## config.mk

```make
export PLATFORM = ihp-sg13g2
export DESIGN_NAME = uart_rx_brk_flat
export DESIGN_NICKNAME = d
export VERILOG_FILES = /design/src/rtl/uart_rx_brk_pkg.sv /design/src/rtl/uart_rx_brk_if.sv /design/src/rtl/uart_rx_brk_sync2.sv /design/src/rtl/uart_rx_brk.sv /design/src/flat_wrapper.sv
export SDC_FILE = /design/constraint.sdc
export NUM_CORES = 1
export LEC_CHECK = 0
export BUFFER_PORTS_ARGS = -buffer_cell sg13g2_buf_2
export CORE_MARGIN = 20
export CORE_UTILIZATION = 36
export DETAILED_ROUTE_END_ITERATION = 10
export GPL_TIMING_DRIVEN = 0
export PLACE_DENSITY = 0.55
export SYNTH_ARGS = -nofsm -noshare
export SYNTH_HDL_FRONTEND = slang
export SYNTH_HIERARCHICAL = 1
export SYNTH_SLANG_ARGS = --single-unit
```

## constraint.sdc

```tcl
create_clock -name clk -period 1.9 [get_ports clk]
set_input_delay 0.285 -clock clk [delete_from_list [all_inputs] [get_ports clk]]
set_output_delay 0.285 -clock clk [all_outputs]
set_load 0.02 [all_outputs]
```

## src/rtl/uart_rx_brk_pkg.sv

```systemverilog
`default_nettype none
// ============================================================================
//  Module      : uart_rx_brk_pkg
//  Description : Shared receiver state encoding and baud-divider helpers.
//  Revision    : 1.0 - initial release
// ============================================================================
package uart_rx_brk_pkg;

    // Receiver states; BRK is the low-line holding state after a bad stop bit
    typedef enum logic [2:0] {
        IDLE  = 3'd0,
        START = 3'd1,
        DATA  = 3'd2,
        STOP  = 3'd3,
        BRK   = 3'd4
    } rx_state_t;

    // Clock cycles per bit (integer division, truncating)
    function automatic int calc_div(input int clk_freq, input int baud);
        return clk_freq / baud;
    endfunction

    // Cycles from the start edge to the middle of the start bit
    function automatic int calc_half(input int clk_freq, input int baud);
        return calc_div(clk_freq, baud) / 2;
    endfunction

endpackage
`default_nettype wire

```

## src/rtl/uart_rx_brk_if.sv

```systemverilog
`default_nettype none
// ============================================================================
//  Module      : uart_rx_brk_if
//  Description : Byte/status bundle from the UART receiver to its consumer.
//  Revision    : 1.0 - initial release
// ============================================================================
interface uart_rx_brk_if;

    logic [7:0] rx_data;
    logic       rx_valid;
    logic       rx_frame_err;
    logic       rx_break;
    logic       rx_busy;

    // Receiver side drives everything
    modport master (
        output rx_data,
        output rx_valid,
        output rx_frame_err,
        output rx_break,
        output rx_busy
    );

    // Command parser side only observes
    modport slave (
        input rx_data,
        input rx_valid,
        input rx_frame_err,
        input rx_break,
        input rx_busy
    );

endinterface
`default_nettype wire

```

## src/rtl/uart_rx_brk_sync2.sv

```systemverilog
`default_nettype none
// ============================================================================
//  Module      : uart_rx_brk_sync2
//  Description : Two-flop synchronizer with a configurable reset value.
//  Revision    : 1.0 - initial release
// ============================================================================
module uart_rx_brk_sync2 #(
    parameter logic RESET_VAL = 1'b1
) (
    input  wire logic clk,
    input  wire logic rst,
    input  wire logic d_i,
    output logic      q_o
);

    logic meta_q;
    logic sync_q;

    // Two back-to-back flops to settle metastability from the async input
    always_ff @(posedge clk or posedge rst) begin
        if (rst) begin
            meta_q <= RESET_VAL;
            sync_q <= RESET_VAL;
        end else begin
            meta_q <= d_i;
            sync_q <= meta_q;
        end
    end

    assign q_o = sync_q;

endmodule
`default_nettype wire

```

## src/rtl/uart_rx_brk.sv

```systemverilog
`default_nettype none
// ============================================================================
//  Module      : uart_rx_brk
//  Description : 8N1 UART receiver with framing-error and line-break strobes.
//  Revision    : 1.0 - initial release
// ============================================================================
module uart_rx_brk
    import uart_rx_brk_pkg::*;
#(
    parameter int CLK_FREQ      = 12000000,
    parameter int UART_BAUDRATE = 9600,
    parameter int BREAK_BITS    = 16
) (
    input  wire logic     clk,
    input  wire logic     rst,
    input  wire logic     uart_rx,
    uart_rx_brk_if.master rx_if
);

    localparam int c_DIV       = calc_div(CLK_FREQ, UART_BAUDRATE);
    localparam int c_HALF      = calc_half(CLK_FREQ, UART_BAUDRATE);
    localparam int c_TW        = (c_DIV > 1) ? $clog2(c_DIV) : 1;
    localparam int c_BRK_CYC_I = BREAK_BITS * c_DIV;
    localparam int c_LW        = $clog2(c_BRK_CYC_I + 1);

    localparam logic [c_TW-1:0] c_HALF_M1 = c_TW'(c_HALF - 1);
    localparam logic [c_TW-1:0] c_DIV_M1  = c_TW'(c_DIV - 1);
    localparam logic [c_LW-1:0] c_BRK_CYC = c_LW'(c_BRK_CYC_I);
    localparam logic [c_LW-1:0] c_BRK_M1  = c_LW'(c_BRK_CYC_I - 1);

    logic             rxs;
    rx_state_t        state_q;
    logic [c_TW-1:0]  timer_q;
    logic [c_LW-1:0]  low_q;
    logic [2:0]       bit_idx_q;
    logic [7:0]       shift_q;
    logic [7:0]       data_q;
    logic             valid_q;
    logic             ferr_q;
    logic             brk_q;
    logic             busy_q;

    uart_rx_brk_sync2 #(
        .RESET_VAL (1'b1)
    ) u_sync (
        .clk (clk),
        .rst (rst),
        .d_i (uart_rx),
        .q_o (rxs)
    );

    // Frame FSM: bit timing, sampling, strobes and the break low-time counter
    always_ff @(posedge clk or posedge rst) begin
        if (rst) begin
            state_q   <= IDLE;
            timer_q   <= '0;
            low_q     <= '0;
            bit_idx_q <= '0;
            shift_q   <= '0;
            data_q    <= '0;
            valid_q   <= 1'b0;
            ferr_q    <= 1'b0;
            brk_q     <= 1'b0;
            busy_q    <= 1'b0;
        end else begin
            valid_q <= 1'b0;
            ferr_q  <= 1'b0;
            brk_q   <= 1'b0;

            // Low time is measured from the start edge and saturates, so a
            // break can be reported only once per low period
            if (state_q != IDLE && low_q != c_BRK_CYC) begin
                low_q <= low_q + 1'b1;
            end

            case (state_q)
                IDLE: begin
                    if (!rxs) begin
                        state_q <= START;
                        timer_q <= '0;
                        low_q   <= '0;
                        busy_q  <= 1'b1;
                    end
                end

                START: begin
                    if (timer_q == c_HALF_M1) begin
                        timer_q <= '0;
                        if (rxs) begin
                            // Line already back high at mid start bit: glitch
                            state_q <= IDLE;
                            busy_q  <= 1'b0;
                        end else begin
                            state_q   <= DATA;
                            bit_idx_q <= '0;
                        end
                    end else begin
                        timer_q <= timer_q + 1'b1;
                    end
                end

                DATA: begin
                    if (timer_q == c_DIV_M1) begin
                        timer_q            <= '0;
                        shift_q[bit_idx_q] <= rxs;
                        if (bit_idx_q == 3'd7) begin
                            state_q <= STOP;
                        end else begin
                            bit_idx_q <= bit_idx_q + 3'd1;
                        end
                    end else begin
                        timer_q <= timer_q + 1'b1;
                    end
                end

                STOP: begin
                    if (timer_q == c_DIV_M1) begin
                        timer_q <= '0;
                        if (rxs) begin
                            data_q  <= shift_q;
                            valid_q <= 1'b1;
                            state_q <= IDLE;
                            busy_q  <= 1'b0;
                        end else begin
                            // Bad stop bit: keep the old byte, watch for break
                            ferr_q  <= 1'b1;
                            state_q <= BRK;
                        end
                    end else begin
                        timer_q <= timer_q + 1'b1;
                    end
                end

                BRK: begin
                    if (rxs) begin
                        state_q <= IDLE;
                        busy_q  <= 1'b0;
                    end else if (low_q == c_BRK_M1) begin
                        brk_q <= 1'b1;
                    end
                end

                default: begin
                    state_q <= IDLE;
                    busy_q  <= 1'b0;
                end
            endcase
        end
    end

    assign rx_if.rx_data      = data_q;
    assign rx_if.rx_valid     = valid_q;
    assign rx_if.rx_frame_err = ferr_q;
    assign rx_if.rx_break     = brk_q;
    assign rx_if.rx_busy      = busy_q;

endmodule
`default_nettype wire

```

## src/flat_wrapper.sv

```systemverilog
// flat-port wrapper written by rule: the top's interface ports become plain ports
module uart_rx_brk_flat import uart_rx_brk_pkg::*;
#(
    parameter int CLK_FREQ      = 12000000,
    parameter int UART_BAUDRATE = 9600,
    parameter int BREAK_BITS    = 16
)
  (clk, rst, uart_rx, rx_if_rx_data, rx_if_rx_valid, rx_if_rx_frame_err, rx_if_rx_break, rx_if_rx_busy);
  uart_rx_brk_if rx_if_i ();
  input  wire logic clk;
  input  wire logic rst;
  input  wire logic uart_rx;
  output wire logic [$bits(rx_if_i.rx_data)-1:0] rx_if_rx_data;
  output wire logic [$bits(rx_if_i.rx_valid)-1:0] rx_if_rx_valid;
  output wire logic [$bits(rx_if_i.rx_frame_err)-1:0] rx_if_rx_frame_err;
  output wire logic [$bits(rx_if_i.rx_break)-1:0] rx_if_rx_break;
  output wire logic [$bits(rx_if_i.rx_busy)-1:0] rx_if_rx_busy;
  assign rx_if_rx_data = rx_if_i.rx_data;
  assign rx_if_rx_valid = rx_if_i.rx_valid;
  assign rx_if_rx_frame_err = rx_if_i.rx_frame_err;
  assign rx_if_rx_break = rx_if_i.rx_break;
  assign rx_if_rx_busy = rx_if_i.rx_busy;
  uart_rx_brk #(.CLK_FREQ(CLK_FREQ), .UART_BAUDRATE(UART_BAUDRATE), .BREAK_BITS(BREAK_BITS)) u_core (.clk(clk), .rst(rst), .uart_rx(uart_rx), .rx_if(rx_if_i));
endmodule
```

# Word-level counts from Yosys, hierarchy flattened
# Index checks and enable logic that the tools add are counted.
# totals
reg_bits	54
input_bits	3
# classes
n_mux	38
order_cmp	2
bitwise	1
reduce_logical	13
addsub	3
n_eq_ne	17
# op_table
operator	count
15-bit 2-to-1 mux	3
11-bit 2-to-1 mux	3
3-bit 2-to-1 mux	11
11-bit one-hot mux with 3 select lines	1
15-bit by 1-bit adder with 15-bit output, second input constant	1
15-bit equality test, second input constant	1
15-bit != test, second input constant	1
3-bit one-hot mux with 5 select lines	1
1-bit 2-to-1 mux	14
11-bit by 1-bit adder with 11-bit output, second input constant	1
11-bit by 10-bit equality test with 1-bit output, second input constant	1
11-bit equality test, second input constant	1
8-bit bitwise mux	1
2-bit by 1-bit != test with 1-bit output, second input constant	4
2-bit != test, second input constant	4
3-bit by 2-bit equality test with 1-bit output, second input constant	2
3-bit equality test, second input constant	2
3-bit one-hot mux with 2 select lines	1
6-bit AND reduction	1
3-bit nonzero test	2
1-bit one-hot mux with 5 select lines	1
5-bit AND reduction	1
3-bit by 4-bit < comparator with 1-bit output, second input constant	1
2-bit AND reduction	2
12 further kinds	13

# Depth between registers and ports, before layout
# Gate-level depths: netlist (run 1).
# depth
ltp_word	5
mapped_depth	8
mapped_depth_nobuf	6

# By module
# Netlist (run 1), hierarchy kept.
# by_module_without_submodules
mod	instances	cells_each	seq_area_each_um2	area_per_inst_um2
uart_rx_brk	1	294	2547.4	5016.6
uart_rx_brk_sync2	1	5	98.0	119.8

# Worst setup path before layout (run 1)
# OpenSTA, ideal clock, no wires.
# synth_path
kind	flip-flop to flip-flop
startpoint	reg u_core.timer_q[1]
endpoint	reg u_core.shift_q[0]
arrival_time_ns	1.029
synth_period_minus_slack_ns	1.151
slack_ns	0.749
n_path_buf	1
path_stages_with_launch	7
path_cell_list	dfrbpq_1 > nor4_2 > and2_1 > buf_1 > nand4_1 > nor3_2 > mux2_1
# synth_between
elab_chain_cells	2
# synth_rtl
item	line_no	source
start: declaration	uart_rx_brk.sv:33	logic [c_TW-1:0] timer_q;
start signal: assignment	uart_rx_brk.sv:98	timer_q <= timer_q + 1'b1;
start signal: assignment	uart_rx_brk.sv:112	timer_q <= timer_q + 1'b1;
start signal: assignment	uart_rx_brk.sv:130	timer_q <= timer_q + 1'b1;
11-bit equality test	uart_rx_brk.sv:103	if (timer_q == c_DIV_M1) begin
2-bit AND reduction (no line)	--	
end signal: indexed assignment	uart_rx_brk.sv:105	shift_q[bit_idx_q] <= rxs;
end: declaration	uart_rx_brk.sv:36	logic [7:0] shift_q;
# Every way passes these cells.
# A chain may end at the register's enable or synchronous reset.

# Worst setup path in the final report (run 1)
# layout_path
startpoint	reg u_core.timer_q[4]
endpoint	reg u_core.data_q[0] (netlist: u_core/rx_if.rx_data[0])
# layout_between
elab_chain_cells	2
# layout_rtl
item	line_no	source
11-bit equality test	uart_rx_brk.sv:117	if (timer_q == c_DIV_M1) begin
3-bit AND reduction (no line)	--	
end signal: assignment	uart_rx_brk.sv:120	data_q <= shift_q;
end: declaration	uart_rx_brk.sv:37	logic [7:0] data_q;
# Every way passes these cells.

==> results.sh, run 1 <==
export IMPL_final_core_util_pct=41.2
export IMPL_timing_fmax_ghz=0.621
export IMPL_grt_overflow=0
export IMPL_r2r_cells=8
export IMPL_rsz0062_at_grt="no"
export IMPL_clk_latency_ns=0.23
export IMPL_wirelength_um=8530
export IMPL_gp_congestion=0.498
export IMPL_antenna_found_initial=0
export IMPL_power_density_nw_per_um2=436
export IMPL_path_delay_family="simple AND/OR/NAND/NOR gates"
export IMPL_yosysUniqueCellTypes=31
export IMPL_initial_utilization_pct=38.1
export IMPL_cts_tree="done"
export IMPL_vias=2271
export IMPL_outcome="completed"
export IMPL_grt_pass1_wl_um=14200
export IMPL_synth_comb_area_leader="simple AND/OR/NAND/NOR gates"
export IMPL_crit_path_top_delay_cell="nor3_2"
export IMPL_cp_max_fo=8
export IMPL_path_cells="buf_1, nand2b_1, nor3_2, and2_1, nand4_1, buf_4, buf_1, mux2_1"
export IMPL_antenna_cells=0
export IMPL_synth_area_top_cells="dfrbpq_1 52%, mux2_1 7.1%, o21ai_1 4.4%"
export IMPL_drc=0
export IMPL_synth_simple_area_share_pct=23.5
export IMPL_muxShareOfSynthArea_pct=7.06
export IMPL_grt_pass1_vias=2347
export IMPL_avgViaCountPerCell=6.58
export IMPL_dieArea_um2=25400
export IMPL_maxCapViolCount=0
export IMPL_die_width_um=159
export IMPL_path_clk_slew_ns=0.05
export IMPL_maxSlewHeadroom_pct=84.1
export IMPL_synth_largest_area_cell="dfrbpq_1"
export IMPL_fin_setup_tns_ns=0
export IMPL_p_leak_nw=517
export IMPL_critical_path_buf_inv_count=3
export IMPL_crit_path_start_kind="flop"
export IMPL_ys_warnings_count=5
export IMPL_path_class="flop to flop"
export IMPL_cts_num_sinks=54
export IMPL_hold_depth=2
export IMPL_grt_use_total_pct=4.78
export IMPL_slew_violations=0
export IMPL_hold_slack_ns=0.156
export IMPL_ys_seq_elements=54
export IMPL_hold_viol=0
export IMPL_syn_nets=302
export IMPL_numPortBuffers=14
export IMPL_wl_per_cell_um=24.7
export IMPL_drv_fanout=0
export IMPL_fin_skew_ns=0.00777
export IMPL_fillCellCount=839
export IMPL_dr_first_iter_drc_count=67
export IMPL_netlist_instances=299
export IMPL_syn_cell_area_um2=5140
export IMPL_core_um2=13500
export IMPL_firstDrtPassIters=4
export IMPL_cp_required_ns=2.02
export IMPL_tap_cells=0
export IMPL_cts_buffers=9
export IMPL_tightest_slew_ns=0.399
export IMPL_setup_viol=0
export IMPL_clockBufferDepth=2
export IMPL_grt_max_degree=9
export IMPL_areaGrowthSynthToFinish_pct=8.20
export IMPL_drtAntennaViolNets=0
export IMPL_synth_xor_area_share_pct=2.26
export IMPL_critPathMaxStageDelay_ns=0.22
export IMPL_hold_class="primary input to flop"
export IMPL_postCtsResizedCells=0
export IMPL_period_needed_ns=1.61
export IMPL_irDropWorstVdd_mv=5.32
export IMPL_synth_area_per_cell_um2=17.2
export IMPL_cts_hold_buf=0
export IMPL_critPathMostFrequentCell="buf_1"
export IMPL_period_share_pct=84.7
export IMPL_final_nets=348
export IMPL_ys_seq_area_share_pct=51.5
export IMPL_die_y_um=159
export IMPL_num_rows=30
export IMPL_path_depth=8
export IMPL_synth_compound_area_share_pct=11.4
export IMPL_pin_count=15
export IMPL_cts_setup_buffers=0
export IMPL_cts_root_buf="buf_4"
export IMPL_dp_hpwl_um=6530
export IMPL_endpoint_kind="flop"
export IMPL_drive_gt1_share_pct=11.0
export IMPL_synth_top_area_share_pct=51.5
export IMPL_htree_levels=3
export IMPL_arrival_ns=1.73
==> cell usage after synthesis <==
| master | number |
|---|---|
| dfrbpq_1 | 54 |
| nor2_1 | 26 |
| o21ai_1 | 25 |
| mux2_1 | 20 |
| a21oi_1 | 18 |
| nand2_1 | 18 |
| inv_1 | 15 |
| nand4_1 | 12 |
| and2_1 | 11 |
| nand3_1 | 10 |
| nor3_1 | 10 |
| a21o_1 | 9 |
| nor4_1 | 9 |
| buf_1 | 8 |
| xor2_1 | 7 |
| a22oi_1 | 6 |
| nand2b_1 | 6 |
| or3_1 | 6 |
| buf_2 | 5 |
| and4_1 | 3 |
| inv_2 | 3 |
| nand3b_1 | 3 |
| nor2b_1 | 3 |
| nor3_2 | 3 |
| and3_1 | 2 |
| nor4_2 | 2 |
| a221oi_1 | 1 |
| buf_4 | 1 |
| nand2_2 | 1 |
| or2_1 | 1 |
| xnor2_1 | 1 |
==> placed cells by master, fill, tap and decap left out <==
cell / count
nor2b_1: 3
nand2_1: 18
xor2_1: 7
nor2_1: 26
and4_1: 3
dfrbpq_1: 54
nand4_1: 12
nor3_2: 3
a22oi_1: 6
nor4_2: 2
a21oi_1: 18
nand2_2: 1
a21o_1: 9
or3_1: 6
o21ai_1: 25
buf_4: 10
xnor2_1: 1
mux2_1: 20
nor4_1: 9
buf_1: 29
and2_1: 11
inv_1: 17
a221oi_1: 1
nor3_1: 10
and3_1: 2
nand3b_1: 3
nand3_1: 10
nand2b_1: 6
or2_1: 1
inv_2: 3
buf_2: 19
==> worst register-to-register path: cells and delay by family (launching register included) <==
family                 cells  stage delay [ns]
flip-flops                 1             0.19
buffers and inverters      3             0.42
AND/OR/NAND/NOR            4             0.70
multiplexers               1             0.18
==> worst paths after layout <==
check                                          startpoint                                  end  slack (ns)
setup / recovery            u_core/timer_q[4]$_DFFE_PP0P_  u_core/rx_if.rx_data[0]$_DFFE_PP0P_        0.29
hold / removal                                    uart_rx       u_core/u_sync/meta_q$_DFF_PP1_        0.16
setup reg to reg            u_core/timer_q[4]$_DFFE_PP0P_  u_core/rx_if.rx_data[0]$_DFFE_PP0P_        0.29
hold reg to reg            u_core/u_sync/meta_q$_DFF_PP1_          u_core/u_sync/q_o$_DFF_PP1_        0.20
max in group asynchronous                             rst  u_core/rx_if.rx_data[7]$_DFFE_PP0P_        0.61
min in group asynchronous                             rst       u_core/u_sync/meta_q$_DFF_PP1_        0.26
==> power breakdown <==
| part | total [mW] | switching, mW | internal (mW) |
|---|---|---|---|
| Sequential | 1.75 | 0.0775 | 1.67 |
| Combinational | 0.260 | 0.140 | 0.119 |
| Clock | 0.412 | 0.234 | 0.178 |
| Total | 2.42 | 0.452 | 1.97 |
==> metrics by stage <==
stage          total power, mW  instance area, um^2  instances  worst slack [ns]
4_1_cts                   2.44                 5560        345             0.270
6_report                  2.42                 5560        345             0.291
3_5_place_dp              2.03                 5420        334             0.276
2_1_floorplan             1.96                 5140        299             0.497
3_3_place_gp              2.02                 5260        313            0.0248
5_1_grt                   2.52                 5560        345            0.0631
==> kinds of logic (layout without fill, tap and decap cells) <==
| kind of cell | count (synthesis) | in the layout |
|---|---|---|
| AO/OA/AOI/OAI | 59 | 59 |
| AND/OR/NAND/NOR | 126 | 126 |
| multiplexers | 20 | 20 |
| buffers and inverters | 32 | 78 |
| flip-flops | 54 | 54 |
| XOR/XNOR | 8 | 8 |
==> per-layer routing <==
| layer | routed length [um] | track usage [%] | share of wire (%) | up-vias |
|---|---|---|---|---|
| Metal1 | - | - | - | 1199 |
| Metal2 | 4240 | 11.1 | 50 | 1038 |
| Metal3 | 4120 | 8.34 | 48 | 34 |
| Metal4 | 166 | 0 | 1.9 | 0 |
| Metal5 | 0 | 0 | 0 | - |
==> cell type report <==
class / count / area (um^2) / share of cell area [%]
Buffer: 14 / 118 / 2.12
Timing Repair Buffer: 35 / 279 / 5.03
Inverter: 18 / 103 / 1.86
Multi-Input combinational cell: 213 / 2270 / 40.8
Clock inverter: 2 / 10.9 / 0.196
Clock buffer: 9 / 131 / 2.35
Sequential cell: 54 / 2650 / 47.6
==> registers in the layout, summed over array words and instances, names as in the netlist, 3 cells and up <==
register,flops
u_core/timer_q,11
u_core/bit_idx_q,3
u_core/shift_q,8
u_core/low_q,15
u_core/state_q,3
u_core/rx_if.rx_data,8
(Power assumes the default switching activity.)
==> run 2: changes to the inputs <==
==> constraint.sdc (replaced) <==
create_clock -name clk -period 1.6 [get_ports clk]
set_input_delay 0.24 -clock clk [delete_from_list [all_inputs] [get_ports clk]]
set_output_delay 0.24 -clock clk [all_outputs]
set_load 0.02 [all_outputs]
==> run 2 against run 1 <==
Hold slack got worse by 0.045 ns. Clock-buffer cell count unchanged. Non-clock buffer count grew 3. Largest cell class unchanged. Largest power group unchanged.
==> results.sh, run 2 (synthesis results as in run 1) <==
export IMPL_postPlaceCellArea_um2=5420
export IMPL_hold_viol=0
export IMPL_avgViaCountPerCell=6.49
export IMPL_metal4_length_um=281
export IMPL_clk_latency_ns=0.23
export IMPL_numPortBuffers=14
export IMPL_cts_buffers=9
export IMPL_critical_path_buf_inv_count=2
export IMPL_place_ws_ns=-0.0237
export IMPL_drive_gt1_share_pct=12.4
export IMPL_areaGrowthSynthToFinish_pct=9.08
export IMPL_period_needed_ns=1.46
export IMPL_antenna_found_initial=0
export IMPL_cp_required_ns=1.71
export IMPL_critPathMaxStageDelay_ns=0.29
export IMPL_vias=2258
export IMPL_hold_slack_ns=0.111
export IMPL_dp_hpwl_um=6530
export IMPL_initial_utilization_pct=38.1
export IMPL_tightest_slew_ns=0.392
export IMPL_grt_max_degree=9
export IMPL_firstDrtPassIters=4
export IMPL_tap_cells=0
export IMPL_maxSlewHeadroom_pct=84.4
export IMPL_rsz0062_at_grt="no"
export IMPL_crit_path_start_kind="flop"
export IMPL_die_width_um=159
export IMPL_die_y_um=159
export IMPL_stdcell_area_um2=5600
export IMPL_critPathMostFrequentCell="buf_1"
export IMPL_clockBufferDepth=2
export IMPL_cts_root_buf="buf_4"
export IMPL_wl_metal2_um=4190
export IMPL_maxCapViolCount=0
export IMPL_grt_pass1_wl_um=14300
export IMPL_p_leak_nw=515
export IMPL_period_share_pct=91.1
export IMPL_grt_pass1_vias=2350
export IMPL_timing_fmax_ghz=0.686
export IMPL_crit_path_top_delay_cell="nand4_1"
export IMPL_pin_count=15
export IMPL_final_core_util_pct=41.5
export IMPL_top_regs="u_core/low_q x15, u_core/timer_q x11"
export IMPL_wirelength_um=8600
export IMPL_cts_tree="done"
export IMPL_drv_fanout=0
export IMPL_arrival_ns=1.57
export IMPL_cts_num_sinks=54
export IMPL_outcome="completed"
export IMPL_final_common_cell="dfrbpq_1"
export IMPL_setup_ws_ns=0.142
export IMPL_finalPower_mw=2.88
export IMPL_core_um2=13500
export IMPL_antenna_cells=0
export IMPL_layout_common_cells="54 x dfrbpq_1, 29 x buf_1, 26 x nor2_1"
export IMPL_irDropWorstVdd_mv=6.37
export IMPL_power_density_nw_per_um2=514
export IMPL_hold_class="primary input to flop"
export IMPL_dieArea_um2=25400
export IMPL_wl_per_cell_um=24.7
export IMPL_largest_reg_flops=15
export IMPL_cp_max_fo=8
export IMPL_path_delay_family="simple AND/OR/NAND/NOR gates"
export IMPL_endpoint_kind="flop"
export IMPL_wl_metal3_um=4130
export IMPL_grt_overflow=0
export IMPL_cts_hold_buf=0
export IMPL_path_clk_slew_ns=0.05
export IMPL_path_class="flop to flop"
export IMPL_grt_use_total_pct=4.79
export IMPL_r2r_setup_slack_ns=0.14
export IMPL_dr_first_iter_drc_count=83
export IMPL_setup_viol=0
export IMPL_drc=0
export IMPL_gp_congestion=0.498
export IMPL_fin_skew_ns=0.00716
export IMPL_num_rows=30
export IMPL_htree_levels=3
export IMPL_path_cells="buf_1, nand2b_1, nor3_2, buf_1, nand4_1, nor2_1, mux2_1"
export IMPL_fillCellCount=836
export IMPL_slew_violations=0
export IMPL_final_nets=351
export IMPL_regMostFlops="u_core/low_q"
export IMPL_drtAntennaViolNets=0
run 2: cell types whose count changed in the layout (fill, tap and decap cells not counted):
cell    before  now
buf_2       19   22
nor3_1      10    9
nor3_2       3    4
nor4_1       9    8
nor4_2       2    3
run 2: layer usage:
layer | up-vias | global-route usage [%] | part of all wire (%)
Metal1 | 1201 | - | -
Metal4 | 0 | 0 | 3.3
Metal5 | - | 0 | 0
Metal3 | 45 | 8.34 | 48
Metal2 | 1012 | 11.1 | 49
run 2: final timing paths:
check / endpoint / cells after the start / from
worst max-delay path: u_core/shift_q[4]$_DFFE_PP0P_ / 7 / u_core/timer_q[4]$_DFFE_PP0P_
worst min-delay path: u_core/u_sync/meta_q$_DFF_PP1_ / 2 / uart_rx
worst max register to register: u_core/shift_q[4]$_DFFE_PP0P_ / 7 / u_core/timer_q[4]$_DFFE_PP0P_
worst min register to register: u_core/u_sync/q_o$_DFF_PP1_ / 0 / u_core/u_sync/meta_q$_DFF_PP1_
max in group asynchronous: u_core/rx_if.rx_data[7]$_DFFE_PP0P_ / 6 / rst
min in group asynchronous: u_core/u_sync/meta_q$_DFF_PP1_ / 2 / rst
run 2: cell type report:
type	count	area (um^2)	area share, %
repair buffers	38	307	5.47
flip-flops and latches	54	2650	47.2
multi-input cells	213	2290	40.8
clock buffers	9	131	2.33
clock inverters	2	10.9	0.194
plain buffers	14	118	2.10
inverters	18	103	1.85
run 2: worst register-to-register path, stage by stage, from the launching register on:
cell	delay [ns]
dfrbpq_1	0.19
buf_1	0.14
nand2b_1	0.14
nor3_2	0.10
buf_1	0.12
nand4_1	0.29
nor2_1	0.18
mux2_1	0.19
run 2: repair_timing:
action,CTS,global route
pin swaps,1,1
setup endpoints to repair,9,16
resized for setup,1,4
setup buffers,2,1
run 2: report_power, final:
group,total (mW),internal [mW],switching [mW]
clock network,0.491,0.211,0.279
registers,2.08,1.99,0.0932
logic,0.310,0.143,0.167
run 2: through the flow:
step / TNS (ns) / cells
finish: 0 / 348
global route: 0 / 348
CTS: 0 / 347
detailed placement: -0.0237 / 334
global placement: -11.09 / 313
floorplan: 0 / 299
==> run 3: changes to the inputs <==
--- a/config.mk
+++ b/config.mk
@@ -10,7 +10,6 @@
 export CORE_UTILIZATION = 36
 export DETAILED_ROUTE_END_ITERATION = 10
 export GPL_TIMING_DRIVEN = 0
-export PLACE_DENSITY = 0.55
 export SYNTH_ARGS = -nofsm -noshare
 export SYNTH_HDL_FRONTEND = slang
 export SYNTH_HIERARCHICAL = 1
==> run 3 against run 2 <==
Critical path type unchanged. Hold slack got worse by 0.0032 ns. Highest routed layer unchanged. Clock-buffer cell count did not move. Final area is essentially flat. Power rose by 0.72%. Final cell count grew 0.29%. Wire length increased by 0.52%. Fmax fell by 3.5%. Sequential power is essentially flat.
==> results.sh, run 3 (synthesis results as in run 1) <==
export IMPL_clk_latency_ns=0.24
export IMPL_fin_skew_ns=0.00887
export IMPL_swShare_pct=19.3
export IMPL_dp_cells=335
export IMPL_grt_max_degree=9
export IMPL_arrival_ns=1.63
export IMPL_maxSlewHeadroom_pct=83.3
export IMPL_final_common_cell="dfrbpq_1"
export IMPL_path_clk_slew_ns=0.05
export IMPL_largest_reg_flops=15
export IMPL_period_share_pct=94.4
export IMPL_period_needed_ns=1.51
export IMPL_hp_start="uart_rx"
export IMPL_grt_use_total_pct=4.65
export IMPL_numPortBuffers=14
export IMPL_die_y_um=159
export IMPL_antenna_found_initial=0
export IMPL_maxCapViolCount=0
export IMPL_drv_fanout=0
export IMPL_multi_input_area_um2=2280
export IMPL_cp_max_fo=8
export IMPL_final_nets=352
export IMPL_fillCellCount=820
export IMPL_initial_utilization_pct=38.1
export IMPL_regArea_um2=2650
export IMPL_drtAntennaViolNets=0
export IMPL_top_regs="u_core/low_q x15, u_core/timer_q x11"
export IMPL_htree_levels=3
export IMPL_finalPower_mw=2.90
export IMPL_tap_cells=0
export IMPL_clockBufferDepth=2
export IMPL_vias=2316
export IMPL_clockPowerShare_pct=17.3
export IMPL_grt_pass1_vias=2338
export IMPL_fin_setup_tns_ns=0
export IMPL_hold_viol=0
export IMPL_cts_tree="done"
export IMPL_p_comb_share_pct=10.8
export IMPL_internal_power_mw=2.34
export IMPL_setup_viol=0
export IMPL_irDropWorstVdd_mv=3.96
export IMPL_cp_required_ns=1.72
export IMPL_timing_rr_start="u_core/timer_q[4]$_DFFE_PP0P_"
export IMPL_slew_violations=0
export IMPL_grt_overflow=0
export IMPL_path_class="flop to flop"
export IMPL_place_ws_ns=0.0198
export IMPL_grt_pass1_wl_um=14000
export IMPL_power_density_nw_per_um2=518
export IMPL_reg2reg_to="u_core/shift_q[4]$_DFFE_PP0P_"
export IMPL_num_rows=30
export IMPL_regMostFlops="u_core/low_q"
export IMPL_hold_depth=2
export IMPL_pin_count=15
export IMPL_critPathLaunch="u_core/timer_q[4]$_DFFE_PP0P_"
export IMPL_wirelength_um=8650
export IMPL_drc=0
export IMPL_die_width_um=159
export IMPL_avgViaCountPerCell=6.64
export IMPL_endpoint_kind="flop"
export IMPL_firstDrtPassIters=4
export IMPL_wl_per_cell_um=24.8
export IMPL_gp_congestion=0.503
export IMPL_p_leak_nw=518
export IMPL_antenna_cells=0
export IMPL_dp_hpwl_um=6420
export IMPL_timing_fmax_ghz=0.662
export IMPL_drive_gt1_share_pct=12.0
export IMPL_hold_slack_ns=0.108
export IMPL_layoutNonFillerInstCount=349
export IMPL_core_um2=13500
export IMPL_pwr_share_seq_pct=71.9
export IMPL_dieArea_um2=25400
export IMPL_cts_root_buf="buf_4"
export IMPL_hold_class="primary input to flop"
export IMPL_dr_first_iter_drc_count=120
export IMPL_cts_buffers=9
export IMPL_outcome="completed"
export IMPL_cts_hold_buf=0
export IMPL_layout_common_cells="54 x dfrbpq_1, 30 x buf_1, 26 x nor2_1"
export IMPL_cts_num_sinks=54
export IMPL_setup_ws_ns=0.0888
export IMPL_r2r_setup_slack_ns=0.09
export IMPL_areaGrowthSynthToFinish_pct=9.01
export IMPL_r2r_cells=7
export IMPL_crit_path_start_kind="flop"
export IMPL_tightest_slew_ns=0.419
export IMPL_holdPathEnd="u_core/u_sync/meta_q$_DFF_PP1_"
export IMPL_power_switching_mw=0.560
[run 3: cell count changes in the layout (fill, tap and decap cells not counted), sizes merged]
cell,delta
buf,+1
[run 3: worst max-delay path by stage]
stage                                                endpoint  slack, ns  cells after the start
after floorplan               u_core/bit_idx_q[0]$_DFFE_PP0P_       0.24                      1
after CTS                 u_core/rx_if.rx_data[4]$_DFFE_PP0P_       0.01                      8
final                           u_core/shift_q[4]$_DFFE_PP0P_       0.09                      7
after global routing            u_core/shift_q[1]$_DFFE_PP0P_     -0.003                      7
after detailed placement  u_core/rx_if.rx_data[4]$_DFFE_PP0P_       0.02                      8
after global placement    u_core/rx_if.rx_data[7]$_DFFE_PP0P_      -0.20                      2
[run 3: layout make-up]
cell class,instances,share of cell area (%)
buffer,14,2.11
clock inverter,2,0.194
inverter,18,1.85
multi-input combinational,213,40.7
sequential,54,47.2
timing repair buffer,39,5.61
clock buffer,9,2.33
[run 3: repair_timing]
item                       4_1_cts  5_1_grt
setup buffers                    0        3
gates resized for setup          0        4
setup endpoints to repair        7       15
pin swaps                        1        3
[run 3: routing by layer]
layer	track usage, %	routed length (um)
Metal2	11.2	4440
Metal3	7.77	4050
Metal4	0	156
Metal5	0	0
[run 3: power by group through the flow]
stage,combinational (mW),clock [mW],sequential (mW)
2_1_floorplan,0.236,0,2.09
3_3_place_gp,0.276,0,2.11
3_5_place_dp,0.307,0,2.11
4_1_cts,0.310,0.521,2.08
5_1_grt,0.348,0.561,2.09
6_report,0.313,0.503,2.09
[run 3: stage by stage]
stage | area, um^2 | utilization (%)
after global placement | 5260 | 39.0
after global routing | 5600 | 41.5
after floorplan | 5140 | -
final | 5600 | 41.5
after detailed placement | 5420 | 40.2
after CTS | 5560 | 41.2
[run 3: critical path: stages (launching register included)]
cell	delay, ns
dfrbpq_1	0.19
buf_1	0.14
nand2b_1	0.14
nor3_2	0.14
buf_1	0.14
nand4_1	0.29
nor2_1	0.16
mux2_1	0.18
